The PDK used here is IHP SG13G2 with a modified .lib file: the timing, capacitance and power values were changed, while the .lef, .gds and wire RC files are unchanged. All results below are for the modified .lib, and differ from what the original PDK gives.

File: config.mk
export PLATFORM = ihp-sg13g2
export DESIGN_NAME = tff_mod_counter_flat
export DESIGN_NICKNAME = d
export VERILOG_FILES = /design/src/rtl/tff_mod_counter_pkg.sv /design/src/rtl/tff_mod_counter_if.sv /design/src/rtl/tff_mod_counter_cell.sv /design/src/rtl/tff_mod_counter.sv /design/src/flat_wrapper.sv
export SDC_FILE = /design/constraint.sdc
export NUM_CORES = 1
export LEC_CHECK = 0
export BUFFER_PORTS_ARGS = -buffer_cell sg13g2_buf_4
export CELL_PAD_IN_SITES_DETAIL_PLACEMENT = 0
export CELL_PAD_IN_SITES_GLOBAL_PLACEMENT = 1
export CORE_AREA = 18 18 81 84
export CTS_CLUSTER_DIAMETER = 40
export DETAILED_ROUTE_END_ITERATION = 7
export DIE_AREA = 0 0 99 102
export LIB_FILES = /design/modified/sg13g2_stdcell_typ_1p20V_25C.lib
export PLACE_DENSITY_LB_ADDON = 0.1
export RECOVER_POWER = 100
export SLEW_MARGIN = 30
export SYNTH_ARGS = -nofsm -noshare
export SYNTH_HDL_FRONTEND = slang
export SYNTH_SLANG_ARGS = --single-unit
File: constraint.sdc
create_clock -name clk -period 2 [get_ports clk]
set_clock_uncertainty 0.1 [all_clocks]
set_input_delay 0.2 -clock clk [delete_from_list [all_inputs] [get_ports clk]]
set_output_delay 0.2 -clock clk [all_outputs]
set_load 0.01 [all_outputs]
File: src/rtl/tff_mod_counter_pkg.sv
// ============================================================================
// Module  : tff_pkg
// Brief   : Shared types and elaboration helpers for the T-cell modulo counter.
// Rev     : 1.0  initial release
// ============================================================================
`default_nettype none

package tff_pkg;

    // Which update the counter applies on the next clock edge.
    typedef enum logic [2:0] {
        OP_HOLD = 3'd0,
        OP_PRE  = 3'd1,
        OP_LD   = 3'd2,
        OP_UP   = 3'd3,
        OP_DN   = 3'd4
    } op_e;

    function automatic int unsigned clamp_val(input int unsigned v, input int unsigned m);
        return (v >= m) ? (m - 32'd1) : v;
    endfunction

    function automatic bit mod_ok(input int unsigned w, input int unsigned m);
        if (w < 32'd1 || m < 32'd2)
            return 1'b0;
        if (w >= 32'd32)
            return 1'b1;
        return (m <= (32'd1 << w));
    endfunction

endpackage : tff_pkg

`default_nettype wire

File: src/rtl/tff_mod_counter_if.sv
// ============================================================================
// Module  : tff_mod_counter_if
// Brief   : Control/status bundle between the toggle-enable source and counter.
// Rev     : 1.0  initial release
// ============================================================================
`default_nettype none

interface tff_mod_counter_if #(
    parameter int WIDTH = 4
);
    logic             pre;
    logic             en;
    logic             up;
    logic             ld;
    logic [WIDTH-1:0] d;
    logic [WIDTH-1:0] q;
    logic [WIDTH-1:0] qn;
    logic             tc;
    logic             wrap;

    modport master (
        output pre, en, up, ld, d,
        input  q, qn, tc, wrap
    );

    modport slave (
        input  pre, en, up, ld, d,
        output q, qn, tc, wrap
    );
endinterface : tff_mod_counter_if

`default_nettype wire

File: src/rtl/tff_mod_counter_cell.sv
// ============================================================================
// Module  : tff_cell
// Brief   : One-bit T flip-flop with synchronous active-high clear.
// Rev     : 1.0  initial release
// ============================================================================
`default_nettype none

module tff_cell (
    input  wire logic clk,
    input  wire logic clr,
    input  wire logic t_i,
    output logic      q_o,
    output logic      qn_o
);
    logic q_q;
    logic qn_q;
    logic q_d;

    assign q_d = q_q ^ t_i;

    // qn is its own flop so the complement output is glitch-free.
    always_ff @(posedge clk) begin
        if (clr) begin
            q_q  <= 1'b0;
            qn_q <= 1'b1;
        end else begin
            q_q  <= q_d;
            qn_q <= ~q_d;
        end
    end

    assign q_o  = q_q;
    assign qn_o = qn_q;
endmodule : tff_cell

`default_nettype wire

File: src/rtl/tff_mod_counter.sv
// ============================================================================
// Module  : tff_mod_counter
// Brief   : Modulo-MOD up/down counter; every bit written via its T-cell toggle.
// Rev     : 1.0  initial release
// ============================================================================
`default_nettype none

module tff_mod_counter
    import tff_pkg::*;
#(
    parameter int WIDTH = 4,
    parameter int MOD   = 10
) (
    input  wire logic           clk,
    input  wire logic           clr,
    tff_mod_counter_if.slave    bus
);
    localparam logic [WIDTH-1:0] C_MAX = WIDTH'(MOD - 1);
    localparam logic [WIDTH:0]   C_MOD = (WIDTH+1)'(MOD);

    if (!mod_ok(WIDTH, MOD)) begin : g_bad_mod
        $error("tff_mod_counter: MOD out of range for WIDTH");
    end

    logic [WIDTH-1:0] q_w;
    logic [WIDTH-1:0] qn_w;
    logic [WIDTH-1:0] target_w;
    logic [WIDTH-1:0] t_w;
    logic [WIDTH-1:0] ld_val_w;
    logic             illegal_w;
    logic             tc_w;
    logic             wrap_q;
    op_e              op_w;

    assign illegal_w = ({1'b0, q_w} >= C_MOD);
    assign ld_val_w  = WIDTH'(clamp_val(32'(bus.d), 32'(MOD)));

    always_comb begin
        op_w = OP_HOLD;
        if (bus.pre)
            op_w = OP_PRE;
        else if (bus.ld)
            op_w = OP_LD;
        else if (bus.en)
            op_w = bus.up ? OP_UP : OP_DN;
    end

    // An out-of-range count re-enters the legal range at the natural wrap point.
    always_comb begin
        target_w = q_w;
        case (op_w)
            OP_PRE:  target_w = C_MAX;
            OP_LD:   target_w = ld_val_w;
            OP_UP:   target_w = (q_w == C_MAX || illegal_w) ? '0 : q_w + WIDTH'(1);
            OP_DN:   target_w = (q_w == '0 || illegal_w) ? C_MAX : q_w - WIDTH'(1);
            default: target_w = q_w;
        endcase
    end

    assign t_w = q_w ^ target_w;

    for (genvar i = 0; i < WIDTH; i++) begin : g_cell
        tff_cell u_cell (
            .clk  (clk),
            .clr  (clr),
            .t_i  (t_w[i]),
            .q_o  (q_w[i]),
            .qn_o (qn_w[i])
        );
    end

    assign tc_w = bus.en & (bus.up ? (q_w == C_MAX) : (q_w == '0));

    always_ff @(posedge clk) begin
        if (clr)
            wrap_q <= 1'b0;
        else
            wrap_q <= ((op_w == OP_UP) || (op_w == OP_DN)) & tc_w;
    end

    assign bus.q    = q_w;
    assign bus.qn   = qn_w;
    assign bus.tc   = tc_w;
    assign bus.wrap = wrap_q;
endmodule : tff_mod_counter

`default_nettype wire

File: src/flat_wrapper.sv
// flat-port wrapper written by rule: the top's interface ports become plain ports
module tff_mod_counter_flat import tff_pkg::*;
#(
    parameter int WIDTH = 4,
    parameter int MOD   = 10
)
  (clk, clr, bus_pre, bus_en, bus_up, bus_ld, bus_d, bus_q, bus_qn, bus_tc, bus_wrap);
  tff_mod_counter_if #(.WIDTH(WIDTH)) bus_i ();
  input  wire logic clk;
  input  wire logic clr;
  input wire logic [$bits(bus_i.pre)-1:0] bus_pre;
  input wire logic [$bits(bus_i.en)-1:0] bus_en;
  input wire logic [$bits(bus_i.up)-1:0] bus_up;
  input wire logic [$bits(bus_i.ld)-1:0] bus_ld;
  input wire logic [$bits(bus_i.d)-1:0] bus_d;
  output wire logic [$bits(bus_i.q)-1:0] bus_q;
  output wire logic [$bits(bus_i.qn)-1:0] bus_qn;
  output wire logic [$bits(bus_i.tc)-1:0] bus_tc;
  output wire logic [$bits(bus_i.wrap)-1:0] bus_wrap;
  assign bus_i.pre = bus_pre;
  assign bus_i.en = bus_en;
  assign bus_i.up = bus_up;
  assign bus_i.ld = bus_ld;
  assign bus_i.d = bus_d;
  assign bus_q = bus_i.q;
  assign bus_qn = bus_i.qn;
  assign bus_tc = bus_i.tc;
  assign bus_wrap = bus_i.wrap;
  tff_mod_counter #(.WIDTH(WIDTH), .MOD(MOD)) u_core (.clk(clk), .clr(clr), .bus(bus_i));
endmodule
File: ihp-sg13g2_excerpts/config.mk
# From ihp-sg13g2/config.mk (excerpt)
# The design's config.mk overrides what is set with ?=.
export DONT_USE_CELLS += \
sg13g2_lgcp_1 \
sg13g2_sighold \
sg13g2_slgcp_1 \
sg13g2_dfrbp_2
export IO_PLACER_V ?= Metal2
export IO_PLACER_H ?= Metal3
export CORE_MARGIN ?= 17.5
export PLACE_DENSITY ?= 0.65
export MIN_ROUTING_LAYER    ?= Metal2
export MAX_ROUTING_LAYER    ?= Metal5
File: ihp-sg13g2_excerpts/tech.lef
# From ihp-sg13g2/lef/sg13g2_tech.lef (excerpt)
LAYER Metal2
  TYPE ROUTING ;
  DIRECTION VERTICAL ;
  PITCH 0.48 ;
  WIDTH 0.20 ;
END Metal2
LAYER Metal3
  TYPE ROUTING ;
  DIRECTION HORIZONTAL ;
  PITCH 0.42 ;
  WIDTH 0.20 ;
END Metal3
LAYER Metal4
  TYPE ROUTING ;
  DIRECTION VERTICAL ;
  PITCH 0.48 ;
  WIDTH 0.20 ;
END Metal4
LAYER Metal5
  TYPE ROUTING ;
  DIRECTION HORIZONTAL ;
  PITCH 0.42 ;
  WIDTH 0.20 ;
END Metal5
# From ihp-sg13g2/lef/sg13g2_stdcell.lef (excerpt)
SITE CoreSite
  CLASS CORE ;
  SIZE 0.48 BY 3.78 ;
END CoreSite
File: ihp-sg13g2_excerpts/setRC.tcl
# From ihp-sg13g2/setRC.tcl (excerpt)
# kohm/um and pF/um, for estimates until the routed wires are extracted.
set_layer_rc -layer Metal2 -resistance 2.53519E-03 -capacitance 1.69121E-04
set_layer_rc -layer Metal3 -resistance 1.54329E-03 -capacitance 1.82832E-04
set_layer_rc -layer Metal4 -resistance 6.31424E-04 -capacitance 1.66454E-04
set_layer_rc -layer Metal5 -resistance 6.84051E-04 -capacitance 8.57431E-05
set_wire_rc -signal -resistance 2.07259E-03 -capacitance 1.73072E-04
set_wire_rc -clock -resistance 2.48603E-03 -capacitance 1.44812E-04
File: ihp-sg13g2_excerpts/modified/cells.lib
/* Modified .lib (not the original IHP SG13G2 values) */
/* Excerpt of the modified library that the flow read. It holds, for a selection of cell families,
   the type with the most total area after synthesis (run 1). It also covers part of the worst setup
   path after layout (run 1). Some of that path's arcs have their delay table, with only the index
   points near the path's slews and loads. Of an arc's conditions, only those that set its delay on
   the path are kept. The other tables are samples, cut to their first index points. Everything else
   is left out. */
/* /design/modified/sg13g2_stdcell_typ_1p20V_25C.lib (modified) */
library (sg13g2_stdcell_typ_1p20V_25C) {
  delay_model : table_lookup;
  capacitive_load_unit (1,pf);
  leakage_power_unit : "1pW";
  time_unit : "1ns";
  voltage_unit : "1V";
  nom_voltage : 1.2;
  power_lut_template (POWER_7x7ds1) {
    variable_1 : input_transition_time;
    variable_2 : total_output_net_capacitance;
  }
  lu_table_template (TIMING_DELAY_7x7ds1) {
    variable_1 : input_net_transition;
    variable_2 : total_output_net_capacitance;
  }
  power_lut_template (passive_POWER_7x1ds1) {
    variable_1 : input_transition_time;
  }
  cell (sg13g2_a21oi_1) {
    area : 9.072;
    cell_leakage_power : 85.8578;
    pin (Y) {
      direction : "output";
      function : "!((A1*A2)+B1)";
      timing () {
        related_pin : "B1";
        timing_sense : negative_unate;
        timing_type : combinational;
        when : "(A1 * !A2)";
        cell_fall (TIMING_DELAY_7x7ds1) {
          index_1 ("0.0186, 0.0966, 0.174");
          index_2 ("0.001, 0.0234");
          values ( \
            "0.021148, 0.0706354", \
            "0.0418461, 0.114497", \
            "0.0528603, 0.147268" \
          );
        }
      }
    }
    pin (A1) {
      direction : "input";
      capacitance : 0.00379754;
    }
    pin (A2) {
      direction : "input";
      capacitance : 0.00384236;
    }
    pin (B1) {
      direction : "input";
      capacitance : 0.00362665;
    }
  }
  cell (sg13g2_and2_1) {
    area : 9.072;
    cell_leakage_power : 60.5484;
    pin (X) {
      direction : "output";
      function : "(A*B)";
      timing () {
        related_pin : "A";
        timing_sense : positive_unate;
        timing_type : combinational;
        cell_rise (TIMING_DELAY_7x7ds1) {
          index_1 ("0.0186, 0.0966");
          index_2 ("0.001, 0.0234, 0.039");
          values ( \
            "0.0464082, 0.0945574, 0.125149", \
            "0.068941, 0.117772, 0.14831" \
          );
        }
      }
      internal_power () {
        related_pin : "B";
        rise_power (POWER_7x7ds1) {
          index_1 ("0.0186, 0.0966, 0.174");
          index_2 ("0.001, 0.0234");
          values ( \
            "0.0061981, 0.00651733", \
            "0.00600255, 0.00628832", \
            "0.00596693, 0.00620514" \
          );
        }
      }
    }
    pin (A) {
      direction : "input";
      capacitance : 0.00277139;
    }
    pin (B) {
      direction : "input";
      capacitance : 0.00276437;
    }
  }
  cell (sg13g2_buf_1) {
    area : 7.2576;
    cell_leakage_power : 49.6426;
    pin (X) {
      direction : "output";
      function : "A";
    }
    pin (A) {
      direction : "input";
      capacitance : 0.00319138;
    }
  }
  cell (sg13g2_dfrbpq_1) {
    area : 48.9888;
    cell_leakage_power : 275.679;
    pin (Q) {
      direction : "output";
      function : "IQ";
      timing () {
        related_pin : "CLK";
        timing_sense : non_unate;
        timing_type : rising_edge;
        cell_fall (TIMING_DELAY_7x7ds1) {
          index_1 ("0.0186, 0.0966, 0.174");
          index_2 ("0.039, 0.0648");
          values ( \
            "0.177924, 0.219627", \
            "0.20557, 0.247252", \
            "0.223978, 0.265646" \
          );
        }
      }
    }
    pin (CLK) {
      direction : "input";
      capacitance : 0.00304665;
      internal_power () {
        rise_power (passive_POWER_7x1ds1) {
          index_1 ("0.0186, 0.0966, 0.174");
          values ( \
            "0.00850604, 0.00820859, 0.00822891" \
          );
        }
      }
    }
    pin (D) {
      direction : "input";
      capacitance : 0.00156158;
    }
    pin (RESET_B) {
      direction : "input";
      capacitance : 0.00559533;
    }
    ff (IQ,IQN) {
      clear : "RESET_B'";
      clocked_on : "CLK";
      next_state : "D";
    }
  }
  cell (sg13g2_dlygate4sd2_1) {
    area : 14.5152;
    pin (X) {
      direction : "output";
      function : "A";
      timing () {
        related_pin : "A";
        timing_sense : positive_unate;
        timing_type : combinational;
        cell_rise (TIMING_DELAY_7x7ds1) {
          index_1 ("0.0186, 0.0966, 0.174");
          index_2 ("0.001, 0.0234");
          values ( \
            "0.130281, 0.183245", \
            "0.158687, 0.211642", \
            "0.177728, 0.230675" \
          );
        }
      }
    }
    pin (A) {
      direction : "input";
      capacitance : 0.00209054;
    }
  }
  cell (sg13g2_inv_1) {
    area : 5.4432;
    cell_leakage_power : 27.7214;
    pin (Y) {
      direction : "output";
      function : "!(A)";
      timing () {
        related_pin : "A";
        timing_sense : negative_unate;
        timing_type : combinational;
        cell_rise (TIMING_DELAY_7x7ds1) {
          index_1 ("0.0186, 0.0966, 0.174");
          index_2 ("0.001, 0.0234");
          values ( \
            "0.0178913, 0.0738603", \
            "0.0346551, 0.11082", \
            "0.0430296, 0.140096" \
          );
        }
      }
    }
    pin (A) {
      direction : "input";
      capacitance : 0.00352696;
    }
  }
  cell (sg13g2_mux2_1) {
    area : 18.144;
    cell_leakage_power : 145.34;
    pin (X) {
      direction : "output";
      function : "(!S*A0)+(S*A1)";
      timing () {
        related_pin : "A0";
        timing_sense : positive_unate;
        timing_type : combinational;
        cell_rise (TIMING_DELAY_7x7ds1) {
          index_1 ("0.0186, 0.0966");
          index_2 ("0.001, 0.0234");
          values ( \
            "0.06221, 0.117818", \
            "0.0901744, 0.146045" \
          );
        }
      }
    }
    pin (A0) {
      direction : "input";
      capacitance : 0.00308641;
    }
    pin (A1) {
      direction : "input";
      capacitance : 0.00320192;
    }
    pin (S) {
      direction : "input";
      capacitance : 0.00560584;
    }
  }
  cell (sg13g2_nand2b_1) {
    area : 9.072;
    cell_leakage_power : 54.0196;
    pin (Y) {
      direction : "output";
      function : "!(!A_N*B)";
      timing () {
        related_pin : "A_N";
        timing_sense : positive_unate;
        timing_type : combinational;
        cell_rise (TIMING_DELAY_7x7ds1) {
          index_1 ("0.0186, 0.0966");
          index_2 ("0.001, 0.0234, 0.039");
          values ( \
            "0.0375047, 0.0846454, 0.11598", \
            "0.0615176, 0.109069, 0.140539" \
          );
        }
      }
    }
    pin (A_N) {
      direction : "input";
      capacitance : 0.00289241;
    }
    pin (B) {
      direction : "input";
      capacitance : 0.00390273;
    }
  }
  cell (sg13g2_nor2b_1) {
    area : 9.072;
    cell_leakage_power : 92.4832;
    pin (Y) {
      direction : "output";
      function : "!(A+!B_N)";
    }
    pin (A) {
      direction : "input";
      capacitance : 0.00350818;
    }
    pin (B_N) {
      direction : "input";
      capacitance : 0.00271912;
    }
  }
  cell (sg13g2_nor3_1) {
    area : 9.072;
    pin (Y) {
      direction : "output";
      function : "!(A+B+C)";
      timing () {
        related_pin : "A";
        timing_sense : negative_unate;
        timing_type : combinational;
        cell_rise (TIMING_DELAY_7x7ds1) {
          index_1 ("0.0186, 0.0966, 0.174");
          index_2 ("0.001, 0.0234");
          values ( \
            "0.0637163, 0.22875", \
            "0.0849422, 0.251477", \
            "0.0978329, 0.269487" \
          );
        }
      }
    }
    pin (A) {
      direction : "input";
      capacitance : 0.00361318;
    }
    pin (B) {
      direction : "input";
      capacitance : 0.00362671;
    }
    pin (C) {
      direction : "input";
      capacitance : 0.00347851;
    }
  }
  cell (sg13g2_nor4_1) {
    area : 10.8864;
    pin (Y) {
      direction : "output";
      function : "!(A+B+C+D)";
      timing () {
        related_pin : "D";
        timing_sense : negative_unate;
        timing_type : combinational;
        cell_rise (TIMING_DELAY_7x7ds1) {
          index_1 ("0.0186, 0.0966");
          index_2 ("0.001, 0.0234");
          values ( \
            "0.0591644, 0.282768", \
            "0.0794645, 0.303913" \
          );
        }
      }
    }
    pin (A) {
      direction : "input";
      capacitance : 0.0035841;
    }
    pin (B) {
      direction : "input";
      capacitance : 0.0036036;
    }
    pin (C) {
      direction : "input";
      capacitance : 0.0035668;
    }
    pin (D) {
      direction : "input";
      capacitance : 0.00339911;
    }
  }
  cell (sg13g2_o21ai_1) {
    area : 9.072;
    cell_leakage_power : 83.5824;
    pin (Y) {
      direction : "output";
      function : "!((A1+A2)*B1)";
      timing () {
        related_pin : "A1";
        timing_sense : negative_unate;
        timing_type : combinational;
        cell_rise (TIMING_DELAY_7x7ds1) {
          index_1 ("0.0186, 0.0966, 0.174");
          index_2 ("0.001, 0.0234, 0.039");
          values ( \
            "0.0461206, 0.154303, 0.228379", \
            "0.0657903, 0.176662, 0.250934", \
            "0.07858, 0.195798, 0.270341" \
          );
        }
      }
      internal_power () {
        related_pin : "B1";
        rise_power (POWER_7x7ds1) {
          index_1 ("0.0186, 0.0966, 0.174");
          index_2 ("0.001, 0.0234, 0.039");
          values ( \
            "0.00160531, 0.00209212, 0.00208489", \
            "0.00145993, 0.00186839, 0.00190533", \
            "0.00160048, 0.00173127, 0.00186052" \
          );
        }
      }
    }
    pin (A1) {
      direction : "input";
      capacitance : 0.00421444;
    }
    pin (A2) {
      direction : "input";
      capacitance : 0.00417575;
    }
    pin (B1) {
      direction : "input";
      capacitance : 0.00401204;
    }
  }
  cell (sg13g2_or4_1) {
    area : 14.5152;
    cell_leakage_power : 75.7065;
    pin (X) {
      direction : "output";
      function : "(A+B+C+D)";
      timing () {
        related_pin : "A";
        timing_sense : positive_unate;
        timing_type : combinational;
        cell_rise (TIMING_DELAY_7x7ds1) {
          index_1 ("0.0186, 0.0966, 0.174");
          index_2 ("0.001, 0.0234, 0.039");
          values ( \
            "0.0574175, 0.116612, 0.15417", \
            "0.0940355, 0.1531, 0.19067", \
            "0.119339, 0.179454, 0.216887" \
          );
        }
      }
    }
    pin (A) {
      direction : "input";
      capacitance : 0.00354535;
    }
    pin (B) {
      direction : "input";
      capacitance : 0.0034211;
    }
    pin (C) {
      direction : "input";
      capacitance : 0.00337621;
    }
    pin (D) {
      direction : "input";
      capacitance : 0.00326374;
    }
  }
  cell (sg13g2_tiehi) {
    area : 7.2576;
    cell_leakage_power : 27.8717;
    pin (L_HI) {
      direction : "output";
      function : "1";
    }
  }
  cell (sg13g2_xnor2_1) {
    area : 14.5152;
    cell_leakage_power : 83.7498;
    pin (Y) {
      direction : "output";
      function : "!(A^B)";
      timing () {
        related_pin : "A";
        timing_sense : non_unate;
        timing_type : combinational;
        cell_rise (TIMING_DELAY_7x7ds1) {
          index_1 ("0.0186, 0.0966, 0.174");
          index_2 ("0.001, 0.0234, 0.039");
          values ( \
            "0.0576599, 0.1976, 0.292928", \
            "0.0868541, 0.231698, 0.327412", \
            "0.10499, 0.261149, 0.35769" \
          );
        }
      }
    }
    pin (A) {
      direction : "input";
      capacitance : 0.0059591;
    }
    pin (B) {
      direction : "input";
      capacitance : 0.00539361;
    }
  }
}
# results with the modified .lib
# Use of the excerpt's cells after synthesis (run 1)
[synth_cells_by_type]
columns = ["cell", "n", "area_um2"]
rows = [
  ["dfrbpq_1", 9, 440.9],
  ["o21ai_1", 9, 81.6],
  ["and2_1", 7, 63.5],
  ["buf_1", 8, 58.1],
  ["a21oi_1", 6, 54.4],
  ["nor2b_1", 5, 45.4],
  ["nor3_1", 5, 45.4],
  ["nand2b_1", 3, 27.2],
  ["mux2_1", 1, 18.1],
  ["or4_1", 1, 14.5],
  ["xnor2_1", 1, 14.5],
  ["inv_1", 2, 10.9],
  ["nor4_1", 1, 10.9],
  ["tiehi", 1, 7.3],
  ["other types (11)", 16, 228.6],
  ["all cells", 75, 1121.3],
]

# Worst setup path after layout (run 1), arc by arc
# Extracted parasitics: loads include the wires, and delays are computed at the effective capacitance, not at the whole load.
[layout_launch]
path_kind = "register to output"
launch_clk_at_ns = 0.1307
[layout_path_arcs]
columns = ["cell", "arc", "edge_in_out", "wire_delay_in_ns", "in_slew_ns", "fanout", "load_pF", "cell_delay_ns", "out_arrival_ns"]
rows = [
  ["dfrbpq_1", "CLK to Q", "rise to fall", 0.0000, 0.0556, 8, 0.0408, 0.1935, 0.3242],
  ["nor3_1", "A to Y", "fall to rise", 0.0007, 0.0948, 1, 0.0044, 0.1100, 0.4350],
  ["a21oi_1", "B1 to Y", "rise to fall", 0.0000, 0.0801, 1, 0.0039, 0.0462, 0.4812],
  ["nor4_1", "D to Y", "fall to rise", 0.0000, 0.0573, 2, 0.0067, 0.1263, 0.6076],
  ["dlygate4sd2_1", "A to X", "rise to rise", 0.0000, 0.1411, 1, 0.0142, 0.2007, 0.8083],
]
[layout_capture]
t_arrival_ns = 0.8086
t_required_ns = 1.7000
setup_slack_ns = 0.8914

# results with the modified .lib
==> reports/qor.yml, run 1 <==
avgViaCountPerCell: 5.450
tritoncts: "built"
syn_inst: 75
setup_violations: 0
max-vdd-ir-drop_uv: 1691
overflow: 0
worst_setup_path_start_kind: "flop"
syn_avg_cell_area_um2: 14.95
power_w: 0.0003386
ys_seq_elements: 9
synthTopCellsByArea: "dfrbpq_1 39%, o21ai_1 7.3%, and2_1 5.7%, buf_1 5.2%, a21oi_1 4.9%"
critPathMaxStageDelay_ns: 0.20
cts_resized: 0
fin_crit_ns: 1.109
finalHoldViolCount: 0
fmax_mhz: 902.1
ys.flop_type: "dfrbpq_1"
drt_wl_total_mm: 2.201
cp_top_family: "simple AND/OR/NAND/NOR gates"
numCtsBuffers: 3
arrival_ns: 0.81
syn_to_final_growth_pct: 25.57
antenna_left: 0
finalNonFillerCells: 100
drt_iter0_markers: 38
clk_pin_slew_ns: 0.06
rsz0062_at_grt: "no"
nets: 111
hpwl_mm: 1.797
insertedDiodeCount: 0
die_w_um: 99
firstDrtPassIters: 4
fanout_violations: 0
crit_chain: "nor3_1 -> a21oi_1 -> nor4_1 -> dlygate4sd2_1"
grt_pass1_wl_mm: 3.621
yosysTopAreaCellShare_pct: 39.32
drv_slew: 0
worstSetupPathType: "flop to primary output"
wl_per_cell_um: 22.01
root_buffer: "buf_2"
cts_hold_buf: 0
maxCapViolCount: 0
status: "complete, no violations"
yosysWarnings: 1
die_h_um: 102
core_area_mm2: 0.004010
vias: 545
place_area_mm2: 0.001379
syn_area_mm2: 0.001121
cp_data_required_time_ns: 1.70
yosys-top-cells-count: "9 x dfrbpq_1, 9 x o21ai_1, 8 x buf_1"
cellLeakagePower_nw: 79.91
htreeDepth: 1
critical-path-slowest-cell: "dlygate4sd2_1"
antenna_found_initial: 0
clockBufferDepth: 2
drc: 0
gp_congestion: 0.4908
grtUsageTotal_pct: 3.379
cp_num_buf_inv: 1
fp.dieArea_mm2: 0.01010
max-slew-margin-rel_pct: 91.19
numPortBuffers: 19
hold_class: "input port to flop"
setup_tns_ns: 0
ys_seq_area_share_pct: 39.32
yosys.area.top_type: "dfrbpq_1"
power.density_mw_per_mm2: 240.5
ios: 20
grt_max_degree: 9
drive_gt1_share_pct: 13.00
cp_max_fo: 8
cts.sinks: 9
n_tap_cell: 0
finalInstanceArea_mm2: 0.001408
worstMarginPinSlew_ns: 0.2210
row_count: 17
cts_setup_buffers: 0
period_share_pct: 55.43
start_util_pct: 27.96
crit_path_end_kind: "primary output"
synth_cell_types: 25
placed_cells: 96
clk_latency_ns: 0.13
grt_pass1_vias: 553
==> where the power goes <==
group	total [W]	internal [W]	switching [W]
Clock	0.0000804	0.0000349	0.0000454
Sequential	0.000196	0.000189	0.00000632
Combinational	0.0000625	0.0000288	0.0000337
==> tightest hold or removal path: stages <==
cell and delay (ns):
buf_4 0.05, and2_1 0.07, a21oi_1 0.03
==> registers in the layout, summed over array words and instances, names as in the netlist <==
name                       count
u_core.g_cell.u_cell.qn_o      4
u_core.bus.wrap                1
u_core.g_cell.u_cell.q_o       4
==> cells in the final DEF (no fill, tap or decap), drive strengths merged <==
cell type / instances
a21o: 4
a21oi: 7
a221oi: 1
a22oi: 1
and2: 7
and3: 1
and4: 1
buf: 17
dfrbpq: 9
dlygate4sd2: 10
inv: 2
mux2: 1
nand2b: 3
nand3b: 2
nor2: 1
nor2b: 5
nor3: 5
nor4: 2
o21ai: 9
or2: 1
or4: 1
tiehi: 9
xnor2: 1
==> cell type report <==
cell class / instances / area (µm²)
fill: 280 / 2602
multi-input combinational: 53 / 551.6
sequential: 9 / 440.9
timing repair buffer: 23 / 304.8
tie: 9 / 65.32
clock buffer: 4 / 34.47
inverter: 2 / 10.89
==> through the flow <==
step / utilization, % / hold slack (ns) / setup slack (ns)
after global placement: 34.39 / 0.2167 / 0.9774
after global routing: 35.11 / 0.1486 / 0.7805
after floorplan: - / 0.1731 / 1.152
after detailed placement: 34.39 / 0.2109 / 0.9659
final: 35.11 / 0.1479 / 0.8914
after CTS: 35.25 / 0.1409 / 0.9054
==> per-layer routing <==
metal / up-vias / wire length, µm / global-route usage, %
Metal2: 233 / 1218 / 8.275
Metal4: 0 / 11 / 0
Metal5: - / 0 / 0
Metal1: 305 / - / -
Metal3: 7 / 971 / 5.500
==> worst paths after layout <==
path	from	endpoint	slack (ns)	cells after the start
setup / recovery	u_core.g_cell[3].u_cell.q_o	bus_tc	0.89	4
hold reg to reg	u_core.g_cell[2].u_cell.q_o	u_core.bus.wrap	0.19	2
hold / removal	bus_d[2]	u_core.g_cell[2].u_cell.qn_o	0.15	3
setup reg to reg	u_core.g_cell[1].u_cell.q_o	u_core.g_cell[2].u_cell.q_o	1.00	5
==> kinds of logic after synthesis <==
logic type	count (synthesis)	share of synthesized area, %
xor gates and xnor gates	1	1.295
buffers and inverters	12	10.36
other	1	0.6473
AOI/OAI and AO/OA	22	20.22
muxes	1	1.618
DFF	9	39.32
and+or+nand+nor	29	26.54
(Power assumes the default switching activity.)
==> run 2, diff against run 1 <==
ABC_AREA = 1   (was default)
clock period = 0.9 ns   (was 2 ns; I/O delays follow)
# results with the modified .lib
==> run 2 against run 1 <==
Net effect:
- core utilization grew 4.8 points
- flip-flop and latch count is the same
- sequential share of layout area shrank 3.5 points
- via count grew 21%
- count of clock-buffer cells in the layout is the same
- die area is the same
- clock power grew 110%
- critical path depth grew 1
- critical endpoint unchanged
- highest routed layer unchanged
==> reports/qor.yml, run 2 <==
status: "complete, no violations"
ys_seq_elements: 9  # unchanged
grt_pass1_wl_mm: 3.852  # +6.4%
yosysTopAreaCellShare_pct: 39.13  # -0.19 points
rsz0062_at_grt: "yes"
clk_latency_ns: 0.12  # about the same
multiInputGateArea_um2: 557.0  # +0.99%
synthTopCellsByArea: "dfrbpq_1 39%, nand3_1 8.9%, o21ai_1 8.1%, nand2_1 7.7%, inv_1 5.3%"
highest_layer: "Metal4"
fmax_mhz: 1154
critPathMaxStageDelay_ns: 0.16  # -0.04 ns
power_frac_seq_pct: 56.0  # -1.8 points
yosys.area.top_type: "dfrbpq_1"
die_h_um: 102  # unchanged
antenna_left: 0  # unchanged
clk_pin_slew_ns: 0.04  # -0.02 ns
clkPwrFrac_pct: 22.0  # -1.8 points
gp_congestion: 0.4713  # -4.0%
antenna_found_initial: 0  # unchanged
yosys-top-cells-count: "12 x nand2_1, 11 x inv_1, 11 x nand3_1"
syn_avg_cell_area_um2: 12.38  # -17%
metal2Wirelength_mm: 1.313  # +7.8%
numPortBuffers: 19  # unchanged
finalNonFillerCells: 134  # +34%
placed_cells: 114  # +19%
yosysWarnings: 1  # unchanged
worstMarginPinSlew_ns: 0.1834  # -0.03761 ns
arrival_ns: 0.68  # -0.13 ns
start_util_pct: 28.10  # +0.14 points
overflow: 0  # unchanged
die_w_um: 99  # unchanged
swShare_pct: 25.75  # +0.51 points
critical-path-slowest-cell: "dfrbpq_2"
hpwl_mm: 1.922  # +6.9%
grt_pass1_vias: 646  # +17%
final_cell_mix: "20 x buf_1, 14 x buf_4, 12 x nand2_1, 11 x nand3_1"
drt_wl_total_mm: 2.352  # +6.9%
cp_max_fo: 5  # -3
hold_class: "input port to flop"
root_buffer: "buf_2"
setup_violations: 0  # unchanged
power.density_mw_per_mm2: 481.3  # +100%
wl_per_cell_um: 17.55  # -20%
finalHoldViolCount: 0  # unchanged
firstDrtPassIters: 4  # unchanged
fin_crit_ns: 0.8663
power_w: 0.0007711  # +130%
fillCellCount: 278  # -0.71%
syn_area_mm2: 0.001127  # +0.49%
syn_inst: 91  # +21%
ys_seq_area_share_pct: 39.13  # -0.19 points
core_area_mm2: 0.004010  # unchanged
regArea_um2: 446.3  # +1.2%
grtUsageTotal_pct: 3.577  # +0.20 points
cts.sinks: 9  # unchanged
final_common_cell: "buf_1"
numCtsBuffers: 3  # unchanged
avgViaCountPerCell: 4.933  # -9.5%
synth_most_common_cell: "nand2_1"
power_switching_w: 0.0001985  # +130%
max-vdd-ir-drop_uv: 5874  # +250%
fp.dieArea_mm2: 0.01010  # unchanged
cellLeakagePower_nw: 74.76  # -6.4%
metal3_length_um: 943  # -2.9%
period_share_pct: 96.26
worstSetupPathType: "flop to primary output"
p_comb_share_pct: 22.0  # +3.5 points
n_tap_cell: 0  # unchanged
max-slew-margin-rel_pct: 92.69  # +1.5 points
drive_gt1_share_pct: 23.88  # +11 points
crit_path_end_kind: "primary output"
maxCapViolCount: 0  # unchanged
crit_chain: "nor2_2 -> nand3_1 -> o21ai_1 -> and2_1 -> buf_4"
tritoncts: "built"
synth_cell_types: 17  # -32%
worst_setup_path_start_kind: "flop"
row_count: 17  # unchanged
grt_max_degree: 9  # unchanged
drc: 0  # unchanged
ios: 20  # unchanged
nets: 145  # +31%
internal-power_w: 0.0005725  # +130%
dr_wl_metal4_um: 96  # +770%
cp_data_required_time_ns: 0.71  # -0.99 ns
vias: 661  # +21%
ys.flop_type: "dfrbpq_1"
clockBufferDepth: 2  # unchanged
htreeDepth: 1  # unchanged
insertedDiodeCount: 0  # unchanged
fanout_violations: 0  # unchanged
syn_to_final_growth_pct: 42.19
drt_iter0_markers: 34  # -11%
drv_slew: 0  # unchanged
-- run 2: cell count changes after synthesis, moves of 4 or more --
cell     previous run  this run
nand2_1             0        12
nand3_1             0        11
inv_1               2        11
nor2_1              1         8
a21oi_1             6         1
nor3_1              5         0
a21o_1              4         0
-- run 2: metal layers --
metal   vias up  global-route usage, %
Metal2      277                  9.497
Metal4        0                      0
Metal5        -                      0
Metal3       16                  5.240
Metal1      368                      -
-- run 2: power groups by stage --
stage / clock network [W] / logic (W) / registers [W]
CTS: 0.000178 / 0.000159 / 0.000437
global route: 0.000201 / 0.000192 / 0.000433
floorplan: 0 / 0.0000790 / 0.000436
finish: 0.000170 / 0.000169 / 0.000432
detailed placement: 0 / 0.000148 / 0.000440
global placement: 0 / 0.000149 / 0.000439
-- run 2: critical path: cells and delay by family (launching register included) --
family	cells	cell delay [ns]
simple gates	3	0.23
compound gates	1	0.10
buf+inv	1	0.07
flops	1	0.16
-- run 2: cells by family (layout without fill, tap and decap cells) --
logic type      after synthesis  in the layout  synth area share, %
buf+inv                      20             55                11.11
compound gates               11             11                8.857
other cells                   1              9               0.6441
simple gates                 50             50                40.26
flops                         9              9                39.13
-- run 2: cell type report --
type | instances | area share (%)
multi-input combinational | 61 | 34.77
sequential | 9 | 27.86
timing repair buffer | 39 | 26.84
inverter | 12 | 4.303
tie | 9 | 4.077
clock buffer | 4 | 2.152
-- run 2: final timing paths --
path	start	endpoint	slack, ns	depth (start not counted)
hold / removal	bus_en	u_core.bus.wrap	0.07	5
setup / recovery	u_core.g_cell[1].u_cell.q_o	bus_tc	0.03	5
setup reg to reg	u_core.g_cell[1].u_cell.q_o	u_core.g_cell[1].u_cell.qn_o	0.06	6
hold reg to reg	u_core.g_cell[1].u_cell.q_o	u_core.g_cell[1].u_cell.qn_o	0.28	4
-- run 2: timing repair --
| action | in CTS | in global routing |
|---|---|---|
| endpoints found under the hold margin | 1 | 0 |
| resized for setup | 3 | 3 |
| pin swaps | 1 | 2 |
| hold buffers | 1 | 0 |
| setup buffers | 4 | 13 |
| endpoints found under the setup margin | 1 | 5 |
-- run 2: per-stage QoR --
step	TNS [ns]	cell area, µm²	utilization [%]	hold WS (ns)	worst slack (ns)
floorplan	0	1185	-	0.03260	0.1934
global placement	0	1432	35.70	0.09267	0.06320
detailed placement	0	1432	35.70	0.09388	0.07909
CTS	0	1517	37.83	0.07080	0.002052
global route	-0.05852	1602	39.95	0.08728	-0.05852
finish	0	1602	39.95	0.06922	0.03366
==> run 3, diff against run 2 <==
RECOVER_POWER = default   (was 100)
TNS_END_PERCENT = 10   (was default)
# results with the modified .lib
==> run 3 against run 2 <==
Net effect:
- critical path depth unchanged
- clock power about the same
- die area unchanged
- setup slack better by 0.0031 ns
- count of clock-buffer cells in the layout unchanged
- final cell count down 0.75%
- combinational power up 4%
- via count down 3.3%
==> reports/qor.yml, run 3 (same netlist as run 2, synthesis figures left out) <==
period_share_pct: 95.92  # -0.34 points
syn_to_final_growth_pct: 42.35
cp_data_required_time_ns: 0.71  # about the same
hold_class: "input port to flop"
dr_wl_metal4_um: 54  # -44%
metal3_length_um: 940  # -0.32%
maxCapViolCount: 0  # unchanged
grt_max_degree: 9  # unchanged
final_cell_mix: "19 x buf_4, 18 x buf_1, 11 x inv_1, 11 x nand3_1"
cellLeakagePower_nw: 74.91  # +0.20%
ios: 20  # unchanged
firstDrtPassIters: 4  # unchanged
fp.dieArea_mm2: 0.01010  # unchanged
drive_gt1_share_pct: 30.08  # +6.2 points
rsz0062_at_grt: "yes"
grt_pass1_wl_mm: 3.852  # unchanged
max-vdd-ir-drop_uv: 7730  # +32%
gr-usage-metal2_pct: 9.497  # unchanged
insertedDiodeCount: 0  # unchanged
antenna_left: 0  # unchanged
clk_latency_ns: 0.12  # about the same
numCtsBuffers: 3  # unchanged
clockBufferDepth: 2  # unchanged
overflow: 0  # unchanged
critPathMaxStageDelay_ns: 0.16  # about the same
crit_path_start: "u_core.g_cell[1].u_cell.q_o"
metal2Wirelength_mm: 1.385  # +5.5%
critical-path-slowest-cell: "dfrbpq_2"
power.density_mw_per_mm2: 485.7  # +0.92%
place_area_mm2: 0.001432  # unchanged
status: "complete, no violations"
fanout_violations: 0  # unchanged
drt_wl_total_mm: 2.380  # +1.2%
vias: 639  # -3.3%
rr_endpoint: "u_core.g_cell[1].u_cell.q_o"
cts.sinks: 9  # unchanged
power_frac_seq_pct: 55.7  # -0.3 points
wl_per_cell_um: 17.89  # +2.0%
gp_congestion: 0.4713  # unchanged
fin_hold_ws_ns: 0.07148  # +0.002262 ns
busiest_layer: "Metal2"
avgViaCountPerCell: 4.805  # -2.6%
endpoint: "bus_tc"
post-route-util_pct: 40.00  # +0.045 points
die_w_um: 99  # unchanged
cp_top_family: "simple AND/OR/NAND/NOR gates"
internal-power_w: 0.0005772  # +0.83%
drt_iter0_markers: 73  # +110%
numPortBuffers: 19  # unchanged
whs_path_depth: 5  # unchanged
row_count: 17  # unchanged
max-slew-margin-rel_pct: 92.94  # +0.25 points
fin_crit_ns: 0.8633  # -0.003080 ns
use_metal4_pct: 0  # unchanged
r2r-start: "u_core.g_cell[0].u_cell.q_o"
clk_pin_slew_ns: 0.04  # about the same
finalInstanceArea_mm2: 0.001604  # +0.11%
worst-r2r-cell-count: 7  # +1
antenna_found_initial: 0  # unchanged
clkPwrFrac_pct: 21.6  # -0.4 points
p_comb_share_pct: 22.6  # +0.6 points
cp_num_buf_inv: 1  # unchanged
setup_violations: 0  # unchanged
reg2reg_setup_slack_ns: 0.06  # about the same
final_common_cell: "buf_4"
grt_util_metal3_pct: 5.240  # unchanged
fmax_mhz: 1158  # +0.36%
tritoncts: "built"
drc: 0  # unchanged
grtUsageTotal_pct: 3.577  # unchanged
nets: 144  # -0.69%
root_buffer: "buf_2"
hpwl_mm: 1.922  # unchanged
arrival_ns: 0.67  # about the same
finalHoldViolCount: 0  # unchanged
critical_path_depth: 5  # unchanged
die_h_um: 102  # unchanged
grt_pass1_vias: 646  # unchanged
htreeDepth: 1  # unchanged
power_switching_w: 0.0002018  # +1.6%
n_tap_cell: 0  # unchanged
worstSetupPathType: "flop to primary output"
drv_slew: 0  # unchanged
worstMarginPinSlew_ns: 0.1771  # -0.006298 ns
start_util_pct: 28.10  # unchanged
cp_max_fo: 5  # unchanged
swShare_pct: 25.90  # +0.15 points
crit_path_end_kind: "primary output"
crit_chain: "nor2_2 -> nand3_1 -> o21ai_1 -> and2_1 -> buf_4"
core_area_mm2: 0.004010  # unchanged
worst_setup_path_start_kind: "flop"
-- run 3: worst min path at each step --
stage	endpoint	start	slack, ns
global route	u_core.bus.wrap	bus_en	0.09
global placement	u_core.g_cell[0].u_cell.q_o	clr	0.09
detailed placement	u_core.g_cell[0].u_cell.q_o	clr	0.09
floorplan	u_core.g_cell[0].u_cell.q_o	clr	0.03
finish	u_core.bus.wrap	bus_en	0.07
CTS	u_core.bus.wrap	bus_en	0.07
-- run 3: metal layers --
metal | part of all wire [%] | up-vias
Metal2 | 58 | 265
Metal4 | 2.3 | 0
Metal5 | 0 | -
Metal3 | 39 | 8
Metal1 | - | 366
-- run 3: what timing repair did --
item                                    CTS  global route
setup buffers                             4            10
resized for setup                         3             5
pin swaps                                 1             1
endpoints found under the setup margin    1             5
hold buffers                              1             0
endpoints found under the hold margin     1             0
-- run 3: metrics by stage --
stage          power [W]  setup slack (ns)  TNS [ns]  std cells
2_1_floorplan  0.0005149            0.1934         0         99
3_3_place_gp   0.0005881           0.06320         0        114
3_5_place_dp   0.0005873           0.07909         0        114
4_1_cts        0.0007731          0.002052         0        123
5_1_grt        0.0008321          -0.05200   -0.1230        133
6_report       0.0007791           0.03674         0        133
-- run 3: cell type report --
cell class / instances / area (µm²)
Clock buffer: 4 / 34.47
Fill cell: 279 / 2406
Inverter: 12 / 67.13
Multi-Input combinational cell: 61 / 564.3
Sequential cell: 9 / 448.2
Tie cell: 9 / 65.32
Timing Repair Buffer: 38 / 424.6
-- run 3: worst register-to-register path: stages, from the launching register on --
cell and delay [ns]:
dfrbpq_2 0.16, buf_1 0.07, nand2_1 0.05, nor2b_1 0.14, nand3_1 0.09, nand2_1 0.06
nor2_1 0.04, nor2b_1 0.05
-- run 3: power groups by stage --
stage	clock network, W	registers [W]	logic, W
after floorplan	0	0.000436	0.0000790
after global placement	0	0.000439	0.000149
after detailed placement	0	0.000440	0.000148
after CTS	0.000178	0.000437	0.000159
after global routing	0.000199	0.000435	0.000198
final	0.000169	0.000434	0.000176
